===== config.mk =====
export PLATFORM = ihp-sg13g2
export DESIGN_NAME = uart_tx_sched
export DESIGN_NICKNAME = d
export VERILOG_FILES = /design/src/rtl/uart_tx_sched.sv
export SDC_FILE = /design/constraint.sdc
export NUM_CORES = 1
export LEC_CHECK = 0
export BUFFER_PORTS_ARGS = -buffer_cell sg13g2_buf_2
export CAP_MARGIN = 20
export CORE_AREA = 30 30 93 96
export DETAILED_ROUTE_END_ITERATION = 6
export DIE_AREA = 0 0 123 126
export GPL_TIMING_DRIVEN = 0
export MAX_ROUTING_LAYER = Metal4
export PLACE_DENSITY_LB_ADDON = 0.15
export SLEW_MARGIN = 20
export SYNTH_ARGS = -nofsm -noshare
export SYNTH_HDL_FRONTEND = slang
export SYNTH_SLANG_ARGS = --single-unit

===== constraint.sdc =====
create_clock -name clk -period 1.35 [get_ports clk]
set_input_delay 0.2025 -clock clk [delete_from_list [all_inputs] [get_ports clk]]
set_output_delay 0.2025 -clock clk [all_outputs]
set_load 0.005 [all_outputs]

===== src/rtl/uart_tx_sched.sv =====
// Round-robin transmit scheduler: two byte requesters share one 8N1/8N2 serial line.
// Bit timing is driven entirely by the external single-cycle baud tick.
module uart_tx_sched #(
    parameter int unsigned DATA_W    = 8,
    parameter int unsigned STOP_BITS = 1
) (
    input  logic              clk,
    input  logic              rst,
    input  logic              baud,
    input  logic              req0_valid,
    input  logic [DATA_W-1:0] req0_data,
    output logic              req0_ready,
    input  logic              req1_valid,
    input  logic [DATA_W-1:0] req1_data,
    output logic              req1_ready,
    output logic              tx,
    output logic              busy,
    output logic              grant_id
);

    localparam int unsigned CNT_W = (DATA_W > 1) ? $clog2(DATA_W) : 1;
    localparam logic [CNT_W-1:0] LAST_BIT  = CNT_W'(DATA_W - 1);
    localparam logic             LAST_STOP = 1'(STOP_BITS - 1);

    typedef enum logic [2:0] {
        IDLE,
        SYNC,
        START,
        DATA,
        STOP
    } state_t;

    state_t            state_q;
    logic              tx_q;
    logic              busy_q;
    logic              grant_q;
    logic              last_grant_q;
    logic [CNT_W-1:0]  bit_cnt_q;
    logic              stop_cnt_q;
    logic [DATA_W-1:0] shift_q;

    logic winner_d;
    logic accept_d;

    // On a tie the requester that did not own the previous frame wins.
    always_comb begin
        winner_d = (req0_valid && req1_valid) ? ~last_grant_q : req1_valid;
        accept_d = (state_q == IDLE) && !rst && (req0_valid || req1_valid);
    end

    assign req0_ready = accept_d && !winner_d;
    assign req1_ready = accept_d && winner_d;

    always_ff @(posedge clk) begin
        if (rst) begin
            state_q      <= IDLE;
            tx_q         <= 1'b1;
            busy_q       <= 1'b0;
            grant_q      <= 1'b0;
            last_grant_q <= 1'b1;
            bit_cnt_q    <= '0;
            stop_cnt_q   <= 1'b0;
            shift_q      <= '0;
        end else begin
            case (state_q)
                IDLE: begin
                    // A baud tick coinciding with acceptance is deliberately ignored.
                    if (accept_d) begin
                        shift_q      <= winner_d ? req1_data : req0_data;
                        grant_q      <= winner_d;
                        last_grant_q <= winner_d;
                        busy_q       <= 1'b1;
                        state_q      <= SYNC;
                    end
                end
                SYNC: begin
                    if (baud) begin
                        tx_q    <= 1'b0;
                        state_q <= START;
                    end
                end
                START: begin
                    if (baud) begin
                        tx_q      <= shift_q[0];
                        bit_cnt_q <= '0;
                        state_q   <= DATA;
                    end
                end
                DATA: begin
                    if (baud) begin
                        if (bit_cnt_q == LAST_BIT) begin
                            tx_q       <= 1'b1;
                            stop_cnt_q <= 1'b0;
                            state_q    <= STOP;
                        end else begin
                            shift_q   <= shift_q >> 1;
                            tx_q      <= shift_q[1];
                            bit_cnt_q <= bit_cnt_q + CNT_W'(1);
                        end
                    end
                end
                STOP: begin
                    if (baud) begin
                        if (stop_cnt_q == LAST_STOP) begin
                            busy_q  <= 1'b0;
                            state_q <= IDLE;
                        end else begin
                            stop_cnt_q <= stop_cnt_q + 1'b1;
                        end
                    end
                end
                default: state_q <= IDLE;
            endcase
        end
    end

    assign tx       = tx_q;
    assign busy     = busy_q;
    assign grant_id = grant_q;

endmodule

==> results.json, run 1 <==
{
  "nNetsFinal": 231,
  "max_freq_ghz": 0.789,
  "core_area_um2": 4010,
  "setup_viol": 0,
  "clk_pin_slew_ns": 0.05,
  "drive_above_1_share_pct": 20.0,
  "status": "finished, final reports clean",
  "taps": 0,
  "relSlewSlack_pct": 92.4,
  "cap_viol_max_count": 0,
  "rows": 17,
  "place_area_um2": 2490,
  "final_hold_viol_count": 0,
  "reg2reg_from": "state_q[1]",
  "hpwl_um": 3470,
  "drc_errors": 0,
  "die_area_um2": 15500,
  "ir_drop_mv": 2.36,
  "power_density_nw_per_um2": 449,
  "drtPass1Iterations": 4,
  "gr-total-overflow": 0,
  "die_w_um": 123,
  "num_vias": 1202,
  "tightest_slew_ns": 0.191,
  "first_global_vias": 1203,
  "leakage_nw": 102,
  "ys_warn_count": 1,
  "die_y_um": 126,
  "fin_area_um2": 2600,
  "via_per_inst": 5.72,
  "ys_ff_latch": 18,
  "crit_fanout": 8,
  "reg2reg_slack_ns": 0.09,
  "worstHoldStart": "rst",
  "wire_per_inst_um": 21.9,
  "cp.required_ns": 1.15,
  "portBuffers": 24,
  "grt_pass1_wl_um": 7240,
  "rr_worst_depth": 8,
  "synthToLayoutAreaGrowth_pct": 24.8,
  "synth_flop_cell": "dfrbpq_1",
  "antenna_cells": 0,
  "clk_latency_ns": 0.20,
  "final_common_cell": "buf_2",
  "end_kind": "output port",
  "start_util_pct": 51.9,
  "antenna_found_initial": 0,
  "finalCritPeriodShare_pct": 93.9,
  "start_kind": "flop",
  "synthCells": 151,
  "rr_endpoint": "shift_q[4]",
  "gp_congestion": 0.639,
  "holdWs_ns": 0.198,
  "seq_area_frac_synth_pct": 42.4,
  "cts_tree": "done",
  "drtIter0Drc": 88,
  "htreeDepth": 2,
  "grt_max_degree": 9,
  "grt_setup_unrepaired": "false",
  "clk_path_buf_depth": 2,
  "arrival_ns": 1.07,
  "wl_um": 4600,
  "yosysUniqueCellTypes": 24,
  "min_path_cells": 3,
  "worstHoldPathType": "in -> reg",
  "syn_area_per_cell_um2": 13.8,
  "cts_made_buffers": 5,
  "ios": 26,
  "track_usage_pct": 5.80,
  "worstHoldEndpoint": "bit_cnt_q[0]",
  "fin_skew_ns": 0.00854,
  "cts_root_buf": "buf_2",
  "slew_viol_final": 0,
  "post_synth_instance_area_um2": 2080,
  "drv_fanout": 0,
  "worstSetupPathType": "reg -> out",
  "route.antenna.remaining_nets": 0,
  "clock_sinks": 18,
  "final_cell_mix": "buf_2 (32), o21ai_1 (27), a21oi_1 (20)",
  "period_needed_ns": 1.27
}
timing repair:
action / CTS / global route
resized for setup: 4 / 4
hold buffers: 0 / 0
hold endpoints to repair: 0 / 0
endpoints found under the setup margin: 1 / 9
setup buffers: 1 / 1
gates cloned: 0 / 0
pin swaps: 0 / 2
worst max-delay path by stage:
| stage | startpoint | endpoint | slack, ns | cells after the start |
|---|---|---|---|---|
| after floorplan | state_q[2] | shift_q[0] | 0.37 | 6 |
| after global placement | rst | req0_ready | 0.20 | 7 |
| after detailed placement | req1_valid | req0_ready | -0.05 | 9 |
| after CTS | state_q[2] | req0_ready | 0.005 | 7 |
| after global routing | state_q[2] | req0_ready | 0.005 | 7 |
| final | state_q[2] | req0_ready | 0.08 | 7 |
worst max-delay path: stages, from the launching register on:
cell	delay, ns
dfrbpq_2	0.19
or2_1	0.11
or4_1	0.19
buf_8	0.10
buf_4	0.08
buf_8	0.08
nor2b_2	0.05
buf_2	0.08
synthesized netlist by cell type (all sizes together), types with 2 or more instances:
| cell | number | area share, % |
|---|---|---|
| buf | 12 | 6.5 |
| nand3b | 2 | 1.2 |
| nand4 | 10 | 5.2 |
| nor2b | 3 | 1.5 |
| o21ai | 27 | 12 |
| nor2 | 4 | 1.4 |
| nand2 | 15 | 5.2 |
| inv | 14 | 3.7 |
| a21oi | 20 | 8.7 |
| a21o | 2 | 1.2 |
| or2 | 9 | 3.9 |
| dfrbpq | 18 | 42 |
| nor3 | 2 | 0.87 |
| and2 | 4 | 1.7 |
| nand3 | 4 | 1.7 |
registers in the layout, summed over array words and instances (netlist names):
signal	cells
last_grant_q	1
state_q	3
tx	1
shift_q	8
busy	1
bit_cnt_q	3
grant_id	1
area by class of cell:
class                           instances  area, um2
Inverter                               14       76.2
Tie cell                               18        131
Multi-Input combinational cell        106        983
Clock buffer                            5       45.4
Fill cell                             214       1410
Buffer                                 12        151
Clock inverter                          2       10.9
Timing Repair Buffer                   35        318
Sequential cell                        18        884
per-stage QoR:
step           utilization (%)  power, W  instances  setup TNS, ns  worst slack [ns]
2_1_floorplan                -  0.000896        168              0             0.374
3_3_place_gp              60.4  0.000950        192              0             0.195
3_5_place_dp              62.0  0.000962        201        -0.0727           -0.0510
4_1_cts                   64.2   0.00116        209              0           0.00495
5_1_grt                   64.8   0.00122        210              0           0.00452
6_report                  64.8   0.00117        210              0            0.0818
per-layer routing:
metal   up-vias  GRT usage, %  wire length [um]
Metal2      538          11.4              2490
Metal5        -             -                 0
Metal4        0             0               186
Metal1      626             -                 -
Metal3       38          5.94              1930
kinds of logic after synthesis:
family	synth area share (%)
flip-flops	42.4
AO/OA/AOI/OAI	22.4
other	0.349
AND/OR/NAND/NOR	24.7
buffers and inverters	10.2
power breakdown:
part	internal, W	switching, W	total (W)
Combinational	0.0000918	0.000103	0.000195
Clock	0.0000781	0.000123	0.000201
Sequential	0.000758	0.0000134	0.000772
(Power assumes the default switching activity.)
==> run 2, diff against run 1 <==
--- a/config.mk
+++ b/config.mk
@@ -12,4 +12,5 @@
 export DIE_AREA = 0 0 123 126
 export GPL_TIMING_DRIVEN = 0
+export HOLD_SLACK_MARGIN = 0.05
 export MAX_ROUTING_LAYER = Metal4
 export PLACE_DENSITY_LB_ADDON = 0.15
==> constraint.sdc (replaced) <==
create_clock -name clk -period 1.35 [get_ports clk]
set_input_delay 0.2025 -clock clk [delete_from_list [all_inputs] [get_ports clk]]
set_output_delay 0.2025 -clock clk [all_outputs]
set_load 0.1 [all_outputs]
==> results.json, run 2 (same netlist as run 1, synthesis figures left out) <==
{
  "status": "finished, final reports clean",
  "grtUsagemetal2_pct": 11.5,
  "gp_congestion": 0.639,
  "crit_fanout": 6,
  "p_seq_share_pct": 62.0,
  "final_cell_mix": "buf_2 (33), o21ai_1 (27), a21oi_1 (20)",
  "power.switching_w": 0.000292,
  "ir_drop_mv": 3.71,
  "clk_pin_slew_ns": 0.06,
  "relSlewSlack_pct": 91.4,
  "taps": 0,
  "rows": 17,
  "fin_area_um2": 2730,
  "route.antenna.remaining_nets": 0,
  "arrival_ns": 1.10,
  "nNetsFinal": 237,
  "grt_pass1_wl_um": 7480,
  "drive_above_1_share_pct": 21.3,
  "cts_made_buffers": 5,
  "wl_metal3_um": 1940,
  "largest_register_ffs": 8,
  "slew_viol_final": 0,
  "hpwl_um": 3550,
  "via_per_inst": 5.74,
  "start_kind": "flop",
  "drtIter0Drc": 47,
  "fin_skew_ns": 0.00765,
  "finalCritPeriodShare_pct": 96.7,
  "drv_fanout": 0,
  "holdWs_ns": 0.191,
  "wl_um": 4780,
  "worstHoldPathType": "in -> reg",
  "cp_num_buf_inv": 4,
  "cp.required_ns": 1.15,
  "wire_per_inst_um": 22.1,
  "cts_tree": "done",
  "antenna_found_initial": 0,
  "final_common_cell": "buf_2",
  "die_w_um": 123,
  "clock_sinks": 18,
  "htreeDepth": 2,
  "setup_viol": 0,
  "period_needed_ns": 1.31,
  "path_cells": "or2_1, or4_1, buf_8, buf_16, buf_16, nor2b_2, buf_8",
  "cp_slowest_cell": "dfrbpq_2",
  "portBuffers": 24,
  "place_inst": 201,
  "end_kind": "output port",
  "track_usage_pct": 5.95,
  "start_util_pct": 51.9,
  "use_metal3_pct": 6.26,
  "tightest_slew_ns": 0.216,
  "pwr-share-clk_pct": 16.5,
  "grt_use_metal4_pct": 0,
  "synthToLayoutAreaGrowth_pct": 31.2,
  "wl_metal4_um": 180,
  "cellInternalPower_w": 0.000954,
  "die_area_um2": 15500,
  "ios": 26,
  "worstSetupPathType": "reg -> out",
  "drc_errors": 0,
  "power_density_nw_per_um2": 457,
  "max_freq_ghz": 0.766,
  "switching_share_pct": 23.4,
  "combPwrFrac_pct": 21.5,
  "clk_path_buf_depth": 2,
  "final_hold_viol_count": 0,
  "place_area_um2": 2490,
  "antenna_cells": 0,
  "reg.largest.list": "shift_q (8), bit_cnt_q (3), state_q (3)",
  "cts_root_buf": "buf_2",
  "regMostFlops": "shift_q",
  "die_y_um": 126,
  "first_global_vias": 1218,
  "busiest_layer": "Metal2",
  "wl_metal2_um": 2670,
  "clk_latency_ns": 0.20,
  "total_power_w": 0.00125,
  "cap_viol_max_count": 0,
  "grt_max_degree": 9,
  "stdcell_count": 216,
  "core_area_um2": 4010,
  "grt_setup_unrepaired": "true",
  "critPathMaxStageDelay_ns": 0.20,
  "crit_family": "buffers and inverters",
  "gr-total-overflow": 0,
  "drtPass1Iterations": 4,
  "num_vias": 1240,
  "leakage_nw": 95.4
}
[run 2: final timing paths]
path	depth (start not counted)	start	slack [ns]	end
min	3	rst	0.19	bit_cnt_q[0]
max	7	state_q[2]	0.04	req0_ready
min reg2reg	2	shift_q[0]	0.30	shift_q[0]
max reg2reg	8	state_q[1]	0.12	shift_q[4]
[run 2: what timing repair did]
item                                   CTS  global route
hold buffers                             0             0
cloned                                   0             0
setup endpoints to repair                2             9
pin swaps                                2             1
setup buffers                            2             6
gates resized for setup                 10             8
endpoints found under the hold margin    0             0
[run 2: metal layers]
metal	vias to the layer above	part of all wire (%)
Metal1	645	-
Metal5	-	0
Metal2	559	56
Metal3	36	40
Metal4	0	3.8
[run 2: tightest hold or removal path, delay by kind of cell]
| family | cells | cell delay (ns) |
|---|---|---|
| buffers and inverters | 2 | 0.13 |
| AOI/OAI and AO/OA | 1 | 0.03 |
[run 2: area by class of cell]
cell class / instances / area (um2)
plain buffers: 12 / 181
repair buffers: 41 / 417
clock buffers: 5 / 45.4
fillers: 207 / 1280
multi-input cells: 106 / 983
flip-flops and latches: 18 / 884
tie cells: 18 / 131
clock inverters: 2 / 10.9
inverters: 14 / 78.0
[run 2: power by group through the flow]
stage / logic [W] / clock network [W] / registers [W]
4_1_cts: 0.000238 / 0.000214 / 0.000772
3_3_place_gp: 0.000210 / 0 / 0.000783
5_1_grt: 0.000288 / 0.000240 / 0.000773
3_5_place_dp: 0.000220 / 0 / 0.000784
2_1_floorplan: 0.000132 / 0 / 0.000807
6_report: 0.000269 / 0.000206 / 0.000772
[run 2: stage by stage]
| step | setup slack, ns | util, % | TNS (ns) |
|---|---|---|---|
| floorplan | 0.129 | - | 0 |
| global placement | 0.0663 | 60.5 | 0 |
| detailed placement | -0.168 | 62.1 | -0.252 |
| CTS | 0.0128 | 65.3 | 0 |
| global route | -0.0208 | 68.1 | -0.0252 |
| finish | 0.0441 | 68.1 | 0 |
==> run 3, diff against run 2 <==
CELL_PAD_IN_SITES_DETAIL_PLACEMENT = 1   (was not set)
CELL_PAD_IN_SITES_GLOBAL_PLACEMENT = 1   (was not set)
CORE_AREA = not set   (was 30 30 93 96)
CORE_ASPECT_RATIO = 1.1   (was not set)
CORE_MARGIN = 30   (was not set)
CORE_UTILIZATION = 42   (was not set)
DIE_AREA = not set   (was 0 0 123 126)
==> results.json, run 3 (same netlist as run 1, synthesis figures left out) <==
{
  "crit_family": "simple AND/OR/NAND/NOR gates",
  "leakage_nw": 113,
  "ios": 26,
  "num_vias": 1289,
  "path_cells": "or2_1, or4_1, buf_8, buf_16, buf_16, nor2b_2, buf_8",
  "critPathMaxStageDelay_ns": 0.24,
  "cp_slowest_cell": "or4_1",
  "dp_slack_ns": -0.190,
  "drtIter0Drc": 70,
  "drv_fanout": 0,
  "portBuffers": 24,
  "clk_latency_ns": 0.19,
  "finalCritPeriodShare_pct": 103,
  "wl_um": 5520,
  "drtPass1Iterations": 4,
  "power_density_nw_per_um2": 477,
  "clk_pin_slew_ns": 0.04,
  "first_global_vias": 1264,
  "largest_register_ffs": 8,
  "tightest_slew_ns": 0.217,
  "fin_skew_ns": 0.00137,
  "die_y_um": 134,
  "drc_errors": 0,
  "drive_above_1_share_pct": 20.8,
  "max_freq_ghz": 0.718,
  "cap_viol_max_count": 0,
  "gp_congestion": 0.648,
  "wl_metal4_um": 173,
  "taps": 0,
  "final_common_cell": "buf_2",
  "tns_ns": -0.0426,
  "end_kind": "output port",
  "via_per_inst": 5.83,
  "start_util_pct": 43.4,
  "hold_buffers": 0,
  "synthToLayoutAreaGrowth_pct": 34.3,
  "reg.largest.list": "shift_q (8), bit_cnt_q (3), state_q (3)",
  "die_w_um": 127,
  "worstSetupPathType": "reg -> out",
  "hpwl_um": 4040,
  "clk_path_buf_depth": 2,
  "start_kind": "flop",
  "wl_metal2_um": 3150,
  "core_area_um2": 4790,
  "track_usage_pct": 5.82,
  "final_cell_mix": "buf_2 (28), o21ai_1 (27), buf_1 (21)",
  "cts_root_buf": "buf_4",
  "crit_fanout": 4,
  "cts_tree": "done",
  "worstHoldPathType": "in -> reg",
  "grt_setup_unrepaired": "true",
  "setup_viol": 1,
  "fillers": 370,
  "rows": 19,
  "route.antenna.remaining_nets": 0,
  "wl_metal3_um": 2190,
  "regMostFlops": "shift_q",
  "reg2reg_slack_ns": 0.09,
  "clock_sinks": 18,
  "grt_pass1_wl_um": 7880,
  "fin_ws_ns": -0.0426,
  "status": "complete, but fails checks",
  "antenna_cells": 0,
  "arrival_ns": 1.19,
  "slew_viol_final": 0,
  "cp_num_buf_inv": 4,
  "nNetsFinal": 242,
  "wire_per_inst_um": 25.0,
  "cts_made_buffers": 5,
  "htreeDepth": 2,
  "relSlewSlack_pct": 91.4,
  "die_area_um2": 17000,
  "gr-total-overflow": 0,
  "cp.required_ns": 1.15,
  "period_needed_ns": 1.39,
  "grt_max_degree": 9,
  "antenna_found_initial": 0,
  "ir_drop_mv": 5.19,
  "violations": "negative setup slack",
  "final_hold_viol_count": 0
}
run 3: cell count changes in the layout (fill, tap and decap cells not counted):
cell / change
buf_4: +5
buf_1: +5
buf_2: -5
run 3: area by class of cell:
| type | instances | area [um2] | area share [%] |
|---|---|---|---|
| inverters | 14 | 78.0 | 2.79 |
| clock inverters | 2 | 10.9 | 0.390 |
| clock buffers | 5 | 72.6 | 2.60 |
| tie cells | 18 | 131 | 4.68 |
| multi-input cells | 106 | 983 | 35.2 |
| plain buffers | 12 | 181 | 6.49 |
| repair buffers | 46 | 454 | 16.2 |
| flip-flops and latches | 18 | 884 | 31.6 |
run 3: power by group:
group          switching (W)  internal [W]
clock network       0.000137      0.000141
logic               0.000156      0.000122
registers          0.0000149      0.000762
total               0.000308       0.00102
run 3: what timing repair did:
item	CTS	global route
resized for setup	9	9
setup buffers	2	11
pin swaps	2	2
setup endpoints to repair	2	9
run 3: tightest hold or removal path, stage by stage:
cell and delay (ns):
buf_2 0.06, buf_8 0.07, a21oi_1 0.03
run 3: worst paths after layout:
check,from,endpoint,depth (start not counted)
worst max-delay path,state_q[2],req0_ready,7
worst max register to register,state_q[1],shift_q[3],8
worst min-delay path,rst,bit_cnt_q[0],3
worst min register to register,shift_q[5],shift_q[5],2
run 3: through the flow:
step	instances	hold WS [ns]	utilization (%)	total power [W]	cell area (um2)
after floorplan	168	0.267	-	0.000938	2210
after global placement	192	0.278	50.6	0.000995	2430
after detailed placement	201	0.284	52.0	0.00101	2490
after CTS	210	0.200	55.0	0.00130	2640
after global routing	221	0.196	58.3	0.00138	2790
final	221	0.200	58.3	0.00133	2790
run 3: routing by layer:
| metal | part of all wire (%) | up-vias | GRT usage (%) |
|---|---|---|---|
| Metal5 | 0 | - | - |
| Metal4 | 3.1 | 0 | 0 |
| Metal3 | 40 | 28 | 6.27 |
| Metal2 | 57 | 609 | 11.1 |
| Metal1 | - | 652 | - |
